==> src/rtl/lfsr_param_engine.sv <==
// Runtime-configurable LFSR engine: Galois/Fibonacci stepping, nibble-serial state and
// tap loading, optional lock-up reseed, hold, and hardware period measurement.
module lfsr_param_engine #(
  parameter int               WIDTH = 16,
  parameter int               DIN_W = 4,
  parameter logic [WIDTH-1:0] SEED  = 16'h0001,
  parameter logic [WIDTH-1:0] TAPS  = 16'hB400
) (
  input  logic             clk,
  input  logic             reset,
  input  logic [1:0]       mode,
  input  logic [DIN_W-1:0] data_in,
  output logic [WIDTH-1:0] state,
  output logic             bit_out,
  output logic             lockup,
  output logic             period_done,
  output logic [WIDTH-1:0] period
);

  localparam int NCHUNK = WIDTH / DIN_W;
  localparam int PTR_W  = (NCHUNK > 1) ? $clog2(NCHUNK) : 1;

  localparam logic [1:0] MODE_RUN   = 2'b00;
  localparam logic [1:0] MODE_STATE = 2'b01;
  localparam logic [1:0] MODE_TAPS  = 2'b10;
  localparam logic [1:0] MODE_CFG   = 2'b11;

  logic [WIDTH-1:0] taps;
  logic [WIDTH-1:0] start;
  logic [WIDTH-1:0] step_count;
  logic [2:0]       cfg;
  logic [PTR_W-1:0] ptr;
  logic [1:0]       prev_mode;

  logic             hold;
  logic             auto_reseed;
  logic             galois;
  logic [PTR_W-1:0] eff_ptr;
  logic [PTR_W-1:0] ptr_wrap;
  logic [WIDTH-1:0] loaded_state;
  logic [WIDTH-1:0] loaded_taps;
  logic [WIDTH-1:0] step_state;

  function automatic logic [WIDTH-1:0] galois_step(input logic [WIDTH-1:0] s,
                                                   input logic [WIDTH-1:0] t);
    logic [WIDTH-1:0] n;
    n[WIDTH-1] = s[0];
    for (int i = 0; i < WIDTH-1; i++) n[i] = s[i+1] ^ (s[0] & t[i]);
    return n;
  endfunction

  function automatic logic [WIDTH-1:0] fib_step(input logic [WIDTH-1:0] s,
                                                input logic [WIDTH-1:0] t);
    return {^(s & t), s[WIDTH-1:1]};
  endfunction

  assign {hold, auto_reseed, galois} = cfg;
  assign bit_out = state[0];
  assign lockup  = (state == '0);

  // A mode change restarts chunk addressing so the first write of a new load lands in chunk 0.
  always_comb begin
    eff_ptr  = (mode != prev_mode) ? '0 : ptr;
    ptr_wrap = (eff_ptr == PTR_W'(NCHUNK-1)) ? '0 : eff_ptr + 1'b1;
    loaded_state = state;
    loaded_state[eff_ptr*DIN_W +: DIN_W] = data_in;
    loaded_taps = taps;
    loaded_taps[eff_ptr*DIN_W +: DIN_W] = data_in;
    step_state = galois ? galois_step(state, taps) : fib_step(state, taps);
  end

  always_ff @(posedge clk) begin
    if (reset) begin
      state       <= SEED;
      taps        <= TAPS;
      cfg         <= 3'b001;
      start       <= SEED;
      step_count  <= '0;
      period      <= '0;
      period_done <= 1'b0;
      ptr         <= '0;
      prev_mode   <= MODE_RUN;
    end else begin
      period_done <= 1'b0;
      prev_mode   <= mode;
      case (mode)
        MODE_RUN: begin
          ptr <= '0;
          if (!hold) begin
            if (lockup && auto_reseed) begin
              state      <= SEED;
              start      <= SEED;
              step_count <= '0;
            end else begin
              state <= step_state;
              if (step_state == start) begin
                period      <= step_count + 1'b1;
                period_done <= 1'b1;
                step_count  <= '0;
              end else if (step_count != '1) begin
                // Saturates when non-invertible taps never return to start.
                step_count <= step_count + 1'b1;
              end
            end
          end
        end
        MODE_STATE: begin
          state      <= loaded_state;
          start      <= loaded_state;
          step_count <= '0;
          ptr        <= ptr_wrap;
        end
        MODE_TAPS: begin
          taps <= loaded_taps;
          ptr  <= ptr_wrap;
        end
        default: begin
          cfg <= data_in[2:0];
          ptr <= '0;
        end
      endcase
    end
  end

endmodule
==> config.mk <==
export PLATFORM = ihp-sg13g2
export DESIGN_NAME = lfsr_param_engine
export DESIGN_NICKNAME = d
export VERILOG_FILES = /design/src/rtl/lfsr_param_engine.sv
export SDC_FILE = /design/constraint.sdc
export NUM_CORES = 1
export LEC_CHECK = 0
export ABC_AREA = 1
export BUFFER_PORTS_ARGS = -buffer_cell sg13g2_buf_2
export CORE_MARGIN = 20
export CORE_UTILIZATION = 35
export DETAILED_ROUTE_END_ITERATION = 8
export PLACE_DENSITY = 0.63
export SLEW_MARGIN = 20
export SYNTH_ARGS = -nofsm -noshare
export SYNTH_HDL_FRONTEND = slang
export SYNTH_SLANG_ARGS = --single-unit
export TNS_END_PERCENT = 5
==> constraint.sdc <==
create_clock -name clk -period 1.98 [get_ports clk]
set_input_delay 0.099 -clock clk [delete_from_list [all_inputs] [get_ports clk]]
set_output_delay 0.099 -clock clk [all_outputs]
set_load 0.02 [all_outputs]
# After elaboration in Yosys (flattened, before gate mapping)
# Index checks and enable logic that the tools add are counted.
# totals
reg_bits,88
latch_bits,0
mem_bits_rw,0
rom_bits,0
in_bits,8
out_inout_bits,35
wordCells,87
memories,0
# classes
addsub,3
n_mul,0
div,0
magnitude_cmp,0
n_eq_ne,9
n_shift,2
n_mux,16
bitwise_logic,35
reduce_logical,13
# op_table
op,n
16-bit 2-to-1 mux,9
16-bit case mux with 2 select lines,3
4-bit negation with 34-bit output,1
"4-bit by 34-bit variable shift with 16-bit output, first input constant",1
4-bit by 34-bit variable part select with 16-bit output,1
16-bit bitwise mux,2
"16-bit by 1-bit adder with 16-bit output, second input constant",1
16-bit AND,1
16-bit equality test,1
16-bit zero test,1
"16-bit != test, second input constant",1
16-bit parity,1
1-bit AND,15
1-bit bitwise XOR,15
3-bit AND reduction,2
3-bit OR reduction,2
"2-bit equality test, second input constant",2
"2-bit != test, second input constant",2
"4-bit != test, second input constant",1
1-bit inverter,4
4-bit AND reduction,1
4-bit OR reduction,1
"2-bit by 1-bit adder with 2-bit output, second input constant",1
"2-bit by 1-bit equality test with 1-bit output, second input constant",1
8 further kinds,8

# Depth between registers and ports, before layout
# Gate-level depths: netlist (run 1).
# depth
ltp_word,8
mapped_depth,20
ltp_nobuf,16

# Worst setup path after synthesis (run 1)
# No wires, ideal clock.
# synth_path
path_type,register to register
from,register step_count[0]
to,register step_count[1]
setup_time_ns,0.118
arrival_ns,1.736
t_required_ns,1.862
path_slack_ns,0.126
path_stages_with_launch,16
n_path_buf,3
synth_period_minus_slack_ns,1.854
cell_sequence,dfrbpq_1 > nand2_2 > nor3_2 > nand4_1 > nor3_2 > nand4_1 > nor3_2 > nand2_2 > nor2_2 > nand3_1 > buf_4 > nand2_2 > buf_8 > buf_16 > nand2b_1 > nor2b_1
# synth_via
elab_chain_len,6
word_cells_on_any_way,9
classes_between,add/sub: 1; eq/ne: 2; mux: 5; reduce/logical: 1
# synth_rtl
item,line_no,text
"start, declared",30,logic [WIDTH-1:0] step_count;
"start signal, assigned",102,step_count <= step_count + 1'b1;
16-bit by 1-bit adder with 16-bit output,102,
16-bit 2-to-1 mux,100,end else if (step_count != '1) begin
16-bit 2-to-1 mux,96,if (step_state == start) begin
16-bit 2-to-1 mux,90,if (lockup && auto_reseed) begin
16-bit 2-to-1 mux,89,if (!hold) begin
16-bit case mux with 2 select lines,86,case (mode)
# Parallel ways exist; a longest one is shown, timed or not. The select of a mux whose other input is x is not followed.
# A chain may end at the register's enable or synchronous reset.

# Worst setup path in the final report (run 1)
# layout_path
from,register state[0]
to,register step_count[10]
# layout_via
elab_chain_len,8
word_cells_on_any_way,42
classes_between,eq/ne: 2; mux: 5; bitwise: 31; reduce/logical: 4
# layout_rtl
item,line_no,text
"start, declared",13,"output logic [WIDTH-1:0] state,"
"start signal, assigned",95,state <= step_state;
"start signal, assigned",108,state <= loaded_state;
16-bit AND / 1-bit AND (equally long branches),"54, 48",
16-bit parity / 1-bit bitwise XOR (equally long branches),"54, 48",
16-bit 2-to-1 mux,69,"step_state = galois ? galois_step(state, taps) : fib_step(state, taps);"
16-bit equality test,96,
16-bit 2-to-1 mux,96,
16-bit 2-to-1 mux,90,
16-bit 2-to-1 mux,89,
16-bit case mux with 2 select lines,86,
# Parallel ways exist; a longest one is shown, timed or not. The select of a mux whose other input is x is not followed.

==> results of run 1 <==
[final cells by class]
type	instances	area share
clock buffers	17	0.0656
clock inverters	8	0.00381
inverters	72	0.0348
multi-input cells	433	0.366
flip-flops and latches	88	0.378
tie cells	88	0.0559
repair buffers	117	0.0955
[registers in the layout, summed over array words and instances, names as in the netlist]
signal       cells
period          16
start           16
state           16
step_count      16
taps            16
cfg              3
prev_mode        2
ptr              2
period_done      1
[power groups by stage]
stage / Clock (W) / Combinational [W] / Sequential (W)
after global routing: 0.00190 / 0.000571 / 0.00253
after detailed placement: 0 / 0.000470 / 0.00254
after CTS: 0.00183 / 0.000476 / 0.00252
after floorplan: 0 / 0.000319 / 0.00255
final: 0.00179 / 0.000520 / 0.00253
after global placement: 0 / 0.000470 / 0.00254
[per-layer routing]
| layer | wire (microns) | part of all wire | track usage | vias to the layer above |
|---|---|---|---|---|
| Metal4 | 531 | 0.027 | 0 | 2 |
| Metal3 | 9500 | 0.49 | 0.114 | 103 |
| Metal2 | 9290 | 0.48 | 0.142 | 2033 |
| Metal5 | 25 | 0.0013 | 0 | - |
| Metal1 | - | - | - | 2403 |
[cells in the mapped netlist]
library cell | number | area [sq um]
a21o_1 | 1 | 12.7
a21oi_1 | 96 | 871
a21oi_2 | 1 | 14.5
a221oi_1 | 1 | 14.5
a22oi_1 | 7 | 75.9
and2_1 | 3 | 27.2
and3_1 | 1 | 12.7
buf_1 | 22 | 160
buf_16 | 1 | 45.4
buf_2 | 5 | 45.4
buf_4 | 3 | 43.5
buf_8 | 2 | 47.2
dfrbpq_1 | 88 | 4310
inv_1 | 72 | 392
nand2_1 | 101 | 733
nand2_2 | 3 | 32.7
nand2b_1 | 2 | 18.1
nand3_1 | 27 | 245
nand4_1 | 3 | 32.7
nor2_1 | 37 | 269
nor2_2 | 10 | 109
nor2b_1 | 10 | 90.7
nor3_1 | 2 | 18.1
nor3_2 | 3 | 49.0
nor4_1 | 6 | 65.3
o21ai_1 | 58 | 526
tiehi | 1 | 7.26
xnor2_1 | 36 | 523
xor2_1 | 25 | 363
[worst min path at each step]
stage / endpoint / from
after floorplan: prev_mode[0] / mode[0]
after global placement: period[5] / period[5]
after detailed placement: period[5] / period[5]
after CTS: prev_mode[1] / mode[1]
after global routing: prev_mode[1] / mode[1]
final: prev_mode[1] / mode[1]
[stage by stage]
| step | setup TNS, ns | cell area [sq um] | hold WS (ns) | instances |
|---|---|---|---|---|
| 2_1_floorplan | 0 | 9790 | 0.191 | 714 |
| 3_3_place_gp | 0 | 10300 | 0.276 | 782 |
| 3_5_place_dp | -0.458 | 10300 | 0.279 | 782 |
| 4_1_cts | 0 | 11100 | 0.00179 | 808 |
| 5_1_grt | -0.0575 | 11400 | 0.0168 | 823 |
| 6_report | 0 | 11400 | 0.0122 | 823 |
[worst max-delay path, stage by stage (launching register included)]
cell	delay, ns
dfrbpq_2	0.19
buf_8	0.08
buf_2	0.08
nand3_1	0.09
xnor2_1	0.15
xor2_1	0.14
nor4_2	0.16
nand2_1	0.07
nor2_1	0.08
nand3_1	0.13
buf_2	0.13
nand3_1	0.06
nand2_2	0.06
buf_8	0.10
buf_8	0.08
nand2_1	0.04
nand2_1	0.06
nor2_2	0.05
[timing repair]
action / CTS / global route
resized for setup: 3 / 37
pin swaps: 0 / 27
hold buffers: 1 / 0
endpoints found under the hold margin: 1 / 0
setup buffers: 0 / 15
setup endpoints to repair: 24 / 32
[logic make-up (layout without fill, tap and decap cells)]
group           after synthesis  count (layout)  synth area share
flops                        88              88             0.471
other cells                   1              88          0.000793
compound gates              164             164             0.165
xor+xnor                     61              61            0.0967
simple gates                208             208             0.186
buf+inv                     105             214            0.0801
==> flow_metrics.env, run 1 <==
export IMPL_clk_root_buffer_cell="buf_8"
export IMPL_antenna_found_initial=0
export IMPL_cts_path_max_buffers=2
export IMPL_rows=42
export IMPL_cp_end_kind="flop"
export IMPL_seq_area_sq_um=4320
export IMPL_clk_pin_slew_ns=0.03
export IMPL_grt_pass1_wl_microns=29800
export IMPL_syn_inst=627
export IMPL_syn_area_sq_um=9150
export IMPL_die_w_microns=202
export IMPL_hold_path_class="input pin to flop"
export IMPL_crit_required_ns=2.16
export IMPL_start_util=0.357
export IMPL_swShare=0.193
export IMPL_htree_levels=4
export IMPL_maxSlewViolCount=0
export IMPL_multi_input_area_sq_um=4180
export IMPL_cp_arrival_ns=2.05
export IMPL_port_buffers=42
export IMPL_io_pins=43
export IMPL_finish_utilization=0.446
export IMPL_layout_setup_ws_ns=0.108
export IMPL_wl_per_cell_microns=23.5
export IMPL_viasPerCell=5.52
export IMPL_r2r_start="state[0]"
export IMPL_clkPwrFrac=0.370
export IMPL_startpoint="state[0]"
export IMPL_hold_violations=0
export IMPL_drt_pass1_iter_count=4
export IMPL_path_max_fanout=7
export IMPL_fillCellCount=1589
export IMPL_static_leakage_power_nw=937
export IMPL_timing_fmax_mhz=534
export IMPL_setup_violations=0
export IMPL_period_needed_ns=1.87
export IMPL_p_int_w=0.00391
export IMPL_ant_nets=0
export IMPL_p_comb_frac=0.107
export IMPL_crit_end="step_count[10]"
export IMPL_hpwlAfterDp_microns=15200
export IMPL_grt_max_degree=17
export IMPL_p_per_area_nw_per_um2=424
export IMPL_synth_avg_cell_area_sq_um=14.6
export IMPL_drive_gt1_frac=0.141
export IMPL_period_share=0.945
export IMPL_drv_fanout=1
export IMPL_die_area_sq_um=40700
export IMPL_hold_path_depth=3
export IMPL_power_frac_seq=0.522
export IMPL_area_growth_pct=24.8
export IMPL_numCtsBuffers=17
export IMPL_slew_headroom=0.816
export IMPL_r2r_cells=17
export IMPL_ir_drop_uv=6090
export IMPL_r2r_end="step_count[10]"
export IMPL_reg2reg_slack_ns=0.11
export IMPL_grt_pass1_vias=4647
export IMPL_layout_nets=825
export IMPL_cts_sinks=88
export IMPL_worstSetupPathType="flop to flop"
export IMPL_place_congestion=0.521
export IMPL_yosys_warnings=1
export IMPL_drc=0
export IMPL_ys_ff_latch=88
export IMPL_failed_checks="fanout limit"
export IMPL_finClkSkew_ns=0.00633
export IMPL_worst_pin_slew_ns=0.461
export IMPL_final_cell_mix="96 x a21oi_1, 90 x nand2_1, 88 x tiehi"
export IMPL_post_place_ws_ns=-0.0445
export IMPL_drt_initial_drc_count=182
export IMPL_layout_commonest_cell="a21oi_1"
export IMPL_cap_viol_max_count=0
export IMPL_diodes=0
export IMPL_status="finished with violations"
export IMPL_coreArea_sq_um=25600
export IMPL_grt_usage=0.0634
export IMPL_tap_cells=0
export IMPL_power_w=0.00484
export IMPL_clock_latency_ns=0.30
export IMPL_cp_start_kind="flop"
export IMPL_routed_wl_microns=19400
export IMPL_ys_types=29
export IMPL_yosysSeqAreaShare=0.471
export IMPL_power_switching_w=0.000933
export IMPL_grt_overflow=0
export IMPL_cts_tree="built"
export IMPL_vias=4541
export IMPL_die_y_microns=202
Note: power is estimated with default switching activity, not from simulation.
==> run 2: changes to the inputs <==
- CAP_MARGIN: default -> 20
- clock period: 1.98 -> 1.62 ns (I/O delays scaled with it)
==> flow_metrics.env, run 2 (synthesis results as in run 1) <==
export IMPL_status="finished with violations"
export IMPL_failed_checks="fanout limit, setup timing"
export IMPL_power_frac_seq=0.513
export IMPL_antenna_found_initial=0
export IMPL_r2r_start="state[0]"
export IMPL_die_w_microns=202
export IMPL_clkPwrFrac=0.363
export IMPL_routed_wl_microns=20100
export IMPL_place_area_sq_um=10900
export IMPL_power_switching_w=0.00116
export IMPL_cp_cell_sequence="buf_8 > buf_8 > nand2_2 > xor2_1 > xor2_1 > nand2_1 > nand2_1 > nand2_1 > nand3_1 > buf_1 > nand3_1 > nand3_1 > buf_2 > nand3_1 > nand2_2 > buf_8 > buf_8 > nand2_1 > nand2_1 > nor2_2"
export IMPL_p_per_area_nw_per_um2=491
export IMPL_start_util=0.357
export IMPL_r2r_end="step_count[12]"
export IMPL_layout_commonest_cell="buf_1"
export IMPL_clk_pin_slew_ns=0.03
export IMPL_critPathBufInv=6
export IMPL_post_place_ws_ns=-0.316
export IMPL_cts_path_max_buffers=2
export IMPL_worstSetupPathType="flop to flop"
export IMPL_path_max_fanout=6
export IMPL_cp_start_kind="flop"
export IMPL_hold_violations=0
export IMPL_numCtsBuffers=17
export IMPL_whs_endpoint="taps[8]"
export IMPL_viasPerCell=5.29
export IMPL_hold_path_depth=3
export IMPL_drive_gt1_frac=0.162
export IMPL_area_growth_pct=33.6
export IMPL_metal2_length_microns=9740
export IMPL_ir_drop_uv=17800
export IMPL_crit_required_ns=1.80
export IMPL_wl_per_cell_microns=22.3
export IMPL_coreArea_sq_um=25600
export IMPL_cp_arrival_ns=2.07
export IMPL_worstHoldStart="data_in[0]"
export IMPL_drc=0
export IMPL_setup_tns_final_ns=-8.00
export IMPL_finClkSkew_ns=0.00523
export IMPL_grt_pass1_wl_microns=31300
export IMPL_clock_latency_ns=0.30
export IMPL_period_needed_ns=1.90
export IMPL_worst_pin_slew_ns=0.277
export IMPL_layout_nets=905
export IMPL_timing_fmax_mhz=526
export IMPL_power_w=0.00601
export IMPL_layout_setup_ws_ns=-0.280
export IMPL_ant_nets=0
export IMPL_clk_root_buffer_cell="buf_8"
export IMPL_period_share=1.17
export IMPL_hold_slack_ns=0.0362
export IMPL_crit_family="simple AND/OR/NAND/NOR gates"
export IMPL_reg2reg_slack_ns=-0.28
export IMPL_place_congestion=0.526
export IMPL_swShare=0.193
export IMPL_rsz0062_at_grt="true"
export IMPL_cts_tree="built"
export IMPL_p_int_w=0.00484
export IMPL_hpwlAfterDp_microns=15700
export IMPL_startpoint="state[0]"
export IMPL_io_pins=43
export IMPL_die_y_microns=202
export IMPL_tap_cells=0
export IMPL_cts_sinks=88
export IMPL_maxSlewViolCount=0
export IMPL_drt_pass1_iter_count=4
export IMPL_crit_path_max_incr_delay_ns=0.19
export IMPL_r2r_cells=20
export IMPL_die_area_sq_um=40700
export IMPL_setup_violations=34
export IMPL_hold_path_class="input pin to flop"
export IMPL_final_cell_mix="114 x buf_1, 89 x a21oi_1, 88 x tiehi"
export IMPL_grt_pass1_vias=4957
export IMPL_diodes=0
export IMPL_cp_end_kind="flop"
export IMPL_grt_overflow=0
export IMPL_port_buffers=42
export IMPL_cap_viol_max_count=0
export IMPL_htree_levels=4
export IMPL_fillCellCount=1550
export IMPL_cp_common_cell="nand2_1"
export IMPL_fin_area_sq_um=12200
export IMPL_grt_max_degree=17
export IMPL_static_leakage_power_nw=897
export IMPL_cp_slowest_cell="dfrbpq_2"
export IMPL_metal3_length_microns=9720
export IMPL_p_comb_frac=0.124
export IMPL_vias=4777
export IMPL_wl_metal4_microns=561
export IMPL_drt_initial_drc_count=170
export IMPL_grt_usage=0.0666
export IMPL_slew_headroom=0.889
export IMPL_rows=42
export IMPL_drv_fanout=1
-- run 2: how the worst max path moves through the flow --
stage	to	slack, ns	cells after the start
after floorplan	step_count[1]	-0.23	15
after global placement	step_count[6]	-0.30	18
after detailed placement	step_count[12]	-0.32	18
after CTS	step_count[12]	-0.23	20
after global routing	step_count[12]	-0.40	20
final	step_count[12]	-0.28	20
-- run 2: final cells by class --
type,instances,area (sq um),area share
Multi-Input combinational cell,433,4230,0.346
Sequential cell,88,4320,0.353
Inverter,72,394,0.0322
Timing Repair Buffer,197,1860,0.152
Clock buffer,17,749,0.0613
Tie cell,88,639,0.0522
Clock inverter,8,43.5,0.00356
-- run 2: timing repair --
item,4_1_cts,5_1_grt
setup buffers,15,3
endpoints found under the setup margin,33,51
resized for setup,34,21
pin swaps,6,4
hold buffers,3,0
hold endpoints to repair,5,0
-- run 2: per-stage QoR --
stage           util  instances
2_1_floorplan      -        714
3_3_place_gp   0.427        857
3_5_place_dp   0.427        857
4_1_cts        0.473        900
5_1_grt        0.478        903
6_report       0.478        903
-- run 2: tightest hold or removal path: cells and delay by family --
kind	cells	cell delay, ns
AO/OA/AOI/OAI	1	0.05
buffers and inverters	1	0.10
AND/OR/NAND/NOR	1	0.06
-- run 2: routing by layer --
| metal | track usage | vias up | part of all wire |
|---|---|---|---|
| Metal2 | 0.150 | 2130 | 0.48 |
| Metal1 | - | 2561 | - |
| Metal5 | 0.000506 | - | 0.0038 |
| Metal4 | 0.000215 | 4 | 0.028 |
| Metal3 | 0.119 | 82 | 0.48 |
-- run 2: power by group through the flow --
| stage | clock network [W] | logic, W | registers, W |
|---|---|---|---|
| final | 0.00218 | 0.000745 | 0.00308 |
| after global routing | 0.00231 | 0.000816 | 0.00308 |
| after CTS | 0.00222 | 0.000717 | 0.00308 |
| after detailed placement | 0 | 0.000652 | 0.00310 |
| after global placement | 0 | 0.000651 | 0.00310 |
| after floorplan | 0 | 0.000390 | 0.00312 |
==> run 3: changes to the inputs <==
- CORE_UTILIZATION: 35 -> 33
- CTS_CLUSTER_SIZE: default -> 4
- GPL_ROUTABILITY_DRIVEN: default -> 1
- PLACE_DENSITY: 0.63 -> 0.6
==> flow_metrics.env, run 3 (synthesis results as in run 1) <==
export IMPL_vias=4815
export IMPL_finClkSkew_ns=0.00879
export IMPL_place_congestion=0.474
export IMPL_clk_root_buffer_cell="buf_8"
export IMPL_port_buffers=42
export IMPL_failed_checks="fanout limit, setup timing"
export IMPL_htree_levels=4
export IMPL_finish_utilization=0.454
export IMPL_drt_pass1_iter_count=4
export IMPL_hold_slack_ns=0.0362
export IMPL_drive_gt1_frac=0.167
export IMPL_clock_latency_ns=0.30
export IMPL_fillCellCount=1677
export IMPL_hold_path_class="input pin to flop"
export IMPL_timing_fmax_mhz=538
export IMPL_cts_tree="built"
export IMPL_layout_setup_ws_ns=-0.240
export IMPL_layout_commonest_cell="buf_1"
export IMPL_ant_nets=0
export IMPL_crit_required_ns=1.80
export IMPL_die_w_microns=207
export IMPL_final_cell_mix="117 x buf_1, 92 x a21oi_1, 88 x tiehi"
export IMPL_hpwlAfterDp_microns=16000
export IMPL_post_place_ws_ns=-0.431
export IMPL_numCtsBuffers=17
export IMPL_layout_nets=905
export IMPL_cp_arrival_ns=2.04
export IMPL_grt_usage=0.0658
export IMPL_grt_max_degree=17
export IMPL_cts_sinks=88
export IMPL_multi_input_area_sq_um=4250
export IMPL_clk_pin_slew_ns=0.03
export IMPL_crit_family="simple AND/OR/NAND/NOR gates"
export IMPL_wl_per_cell_microns=22.8
export IMPL_critPathBufInv=5
export IMPL_grt_pass1_vias=4876
export IMPL_crit_path_max_incr_delay_ns=0.20
export IMPL_status="finished with violations"
export IMPL_hold_violations=0
export IMPL_cp_cell_sequence="buf_8 > buf_1 > nand3_1 > xnor2_1 > xor2_1 > nor4_2 > nand2_1 > nor2_2 > nand3_1 > buf_2 > nand3_1 > nand2_2 > buf_8 > buf_16 > nand2b_1 > nor2b_2"
export IMPL_path_max_fanout=6
export IMPL_drc=0
export IMPL_rsz0062_at_grt="true"
export IMPL_drt_initial_drc_count=281
export IMPL_p_per_area_nw_per_um2=493
export IMPL_slew_headroom=0.807
export IMPL_worstSetupPathType="flop to flop"
export IMPL_setup_violations=34
export IMPL_tap_cells=0
export IMPL_cp_end_kind="flop"
export IMPL_cp_common_cell="nand3_1"
export IMPL_setup_tns_final_ns=-6.63
export IMPL_die_y_microns=207
export IMPL_maxSlewViolCount=0
export IMPL_static_leakage_power_nw=982
export IMPL_grt_pass1_wl_microns=31300
export IMPL_seq_area_sq_um=4310
export IMPL_coreArea_sq_um=27000
export IMPL_ir_drop_uv=5970
export IMPL_area_growth_pct=33.9
export IMPL_cp_slowest_cell="dfrbpq_2"
export IMPL_diodes=0
export IMPL_io_pins=43
export IMPL_cts_path_max_buffers=2
export IMPL_start_util=0.339
export IMPL_rows=43
export IMPL_antenna_found_initial=0
export IMPL_cp_start_kind="flop"
export IMPL_cap_viol_max_count=0
export IMPL_period_needed_ns=1.86
export IMPL_worst_pin_slew_ns=0.483
export IMPL_period_share=1.15
export IMPL_die_area_sq_um=42700
export IMPL_routed_wl_microns=20600
export IMPL_drv_fanout=1
export IMPL_grt_overflow=0
export IMPL_viasPerCell=5.33
run 3: changes by cell type in the layout (fill, tap and decap cells not counted), moves of 2 or more:
cell and delta:
buf_8 -5, nand2_1 -5, nand2_2 +5, nor2b_1 -4, nor2b_2 +4, a21oi_1 +3
a21oi_2 -3, buf_1 +3, nor2_1 -3, nor2_2 +3, buf_16 +2
run 3: where the power goes:
| part | switching (W) | internal [W] | total (W) |
|---|---|---|---|
| Sequential | 0.0000442 | 0.00304 | 0.00308 |
| Clock | 0.000707 | 0.00149 | 0.00220 |
| Combinational | 0.000434 | 0.000320 | 0.000754 |
| Total | 0.00119 | 0.00485 | 0.00604 |
run 3: per-stage QoR:
step / total power, W / instances / instance area [sq um]
floorplan: 0.00351 / 714 / 9790
global placement: 0.00375 / 854 / 10900
detailed placement: 0.00375 / 854 / 10900
CTS: 0.00600 / 889 / 11900
global route: 0.00625 / 903 / 12300
finish: 0.00604 / 903 / 12300
run 3: final timing paths:
| kind | from | end | slack, ns | depth (start not counted) |
|---|---|---|---|---|
| min | data_in[3] | taps[7] | 0.04 | 3 |
| max reg2reg | state[0] | step_count[1] | -0.24 | 16 |
| max | state[0] | step_count[1] | -0.24 | 16 |
| min reg2reg | period[14] | period[14] | 0.28 | 2 |
run 3: final cells by class:
class,instances,area share
sequential,88,0.352
multi-input combinational,433,0.347
timing repair buffer,197,0.152
clock buffer,17,0.0611
tie,88,0.0521
inverter,72,0.0324
clock inverter,8,0.00355
run 3: per-layer routing:
metal	up-vias	track usage	share of wire	routed length, microns
Metal5	-	0	0.0014	29
Metal4	2	0	0.026	531
Metal3	102	0.113	0.47	9620
Metal2	2145	0.154	0.51	10400
Metal1	2566	-	-	-
run 3: worst reg2reg max path, stage by stage, from the launching register on:
cell      delay, ns
dfrbpq_2       0.20
buf_8          0.08
buf_1          0.07
nand3_1        0.09
xnor2_1        0.14
xor2_1         0.14
nor4_2         0.19
nand2_1        0.10
nor2_2         0.06
nand3_1        0.11
buf_2          0.11
nand3_1        0.05
nand2_2        0.08
buf_8          0.10
buf_16         0.07
nand2b_1       0.04
nor2b_2        0.10
run 3: what timing repair did:
item | in CTS | in global routing
resized for setup | 15 | 47
endpoints found under the setup margin | 33 | 52
setup buffers | 8 | 13
pin swaps | 4 | 16
hold buffers | 2 | 1
hold endpoints to repair | 2 | 1
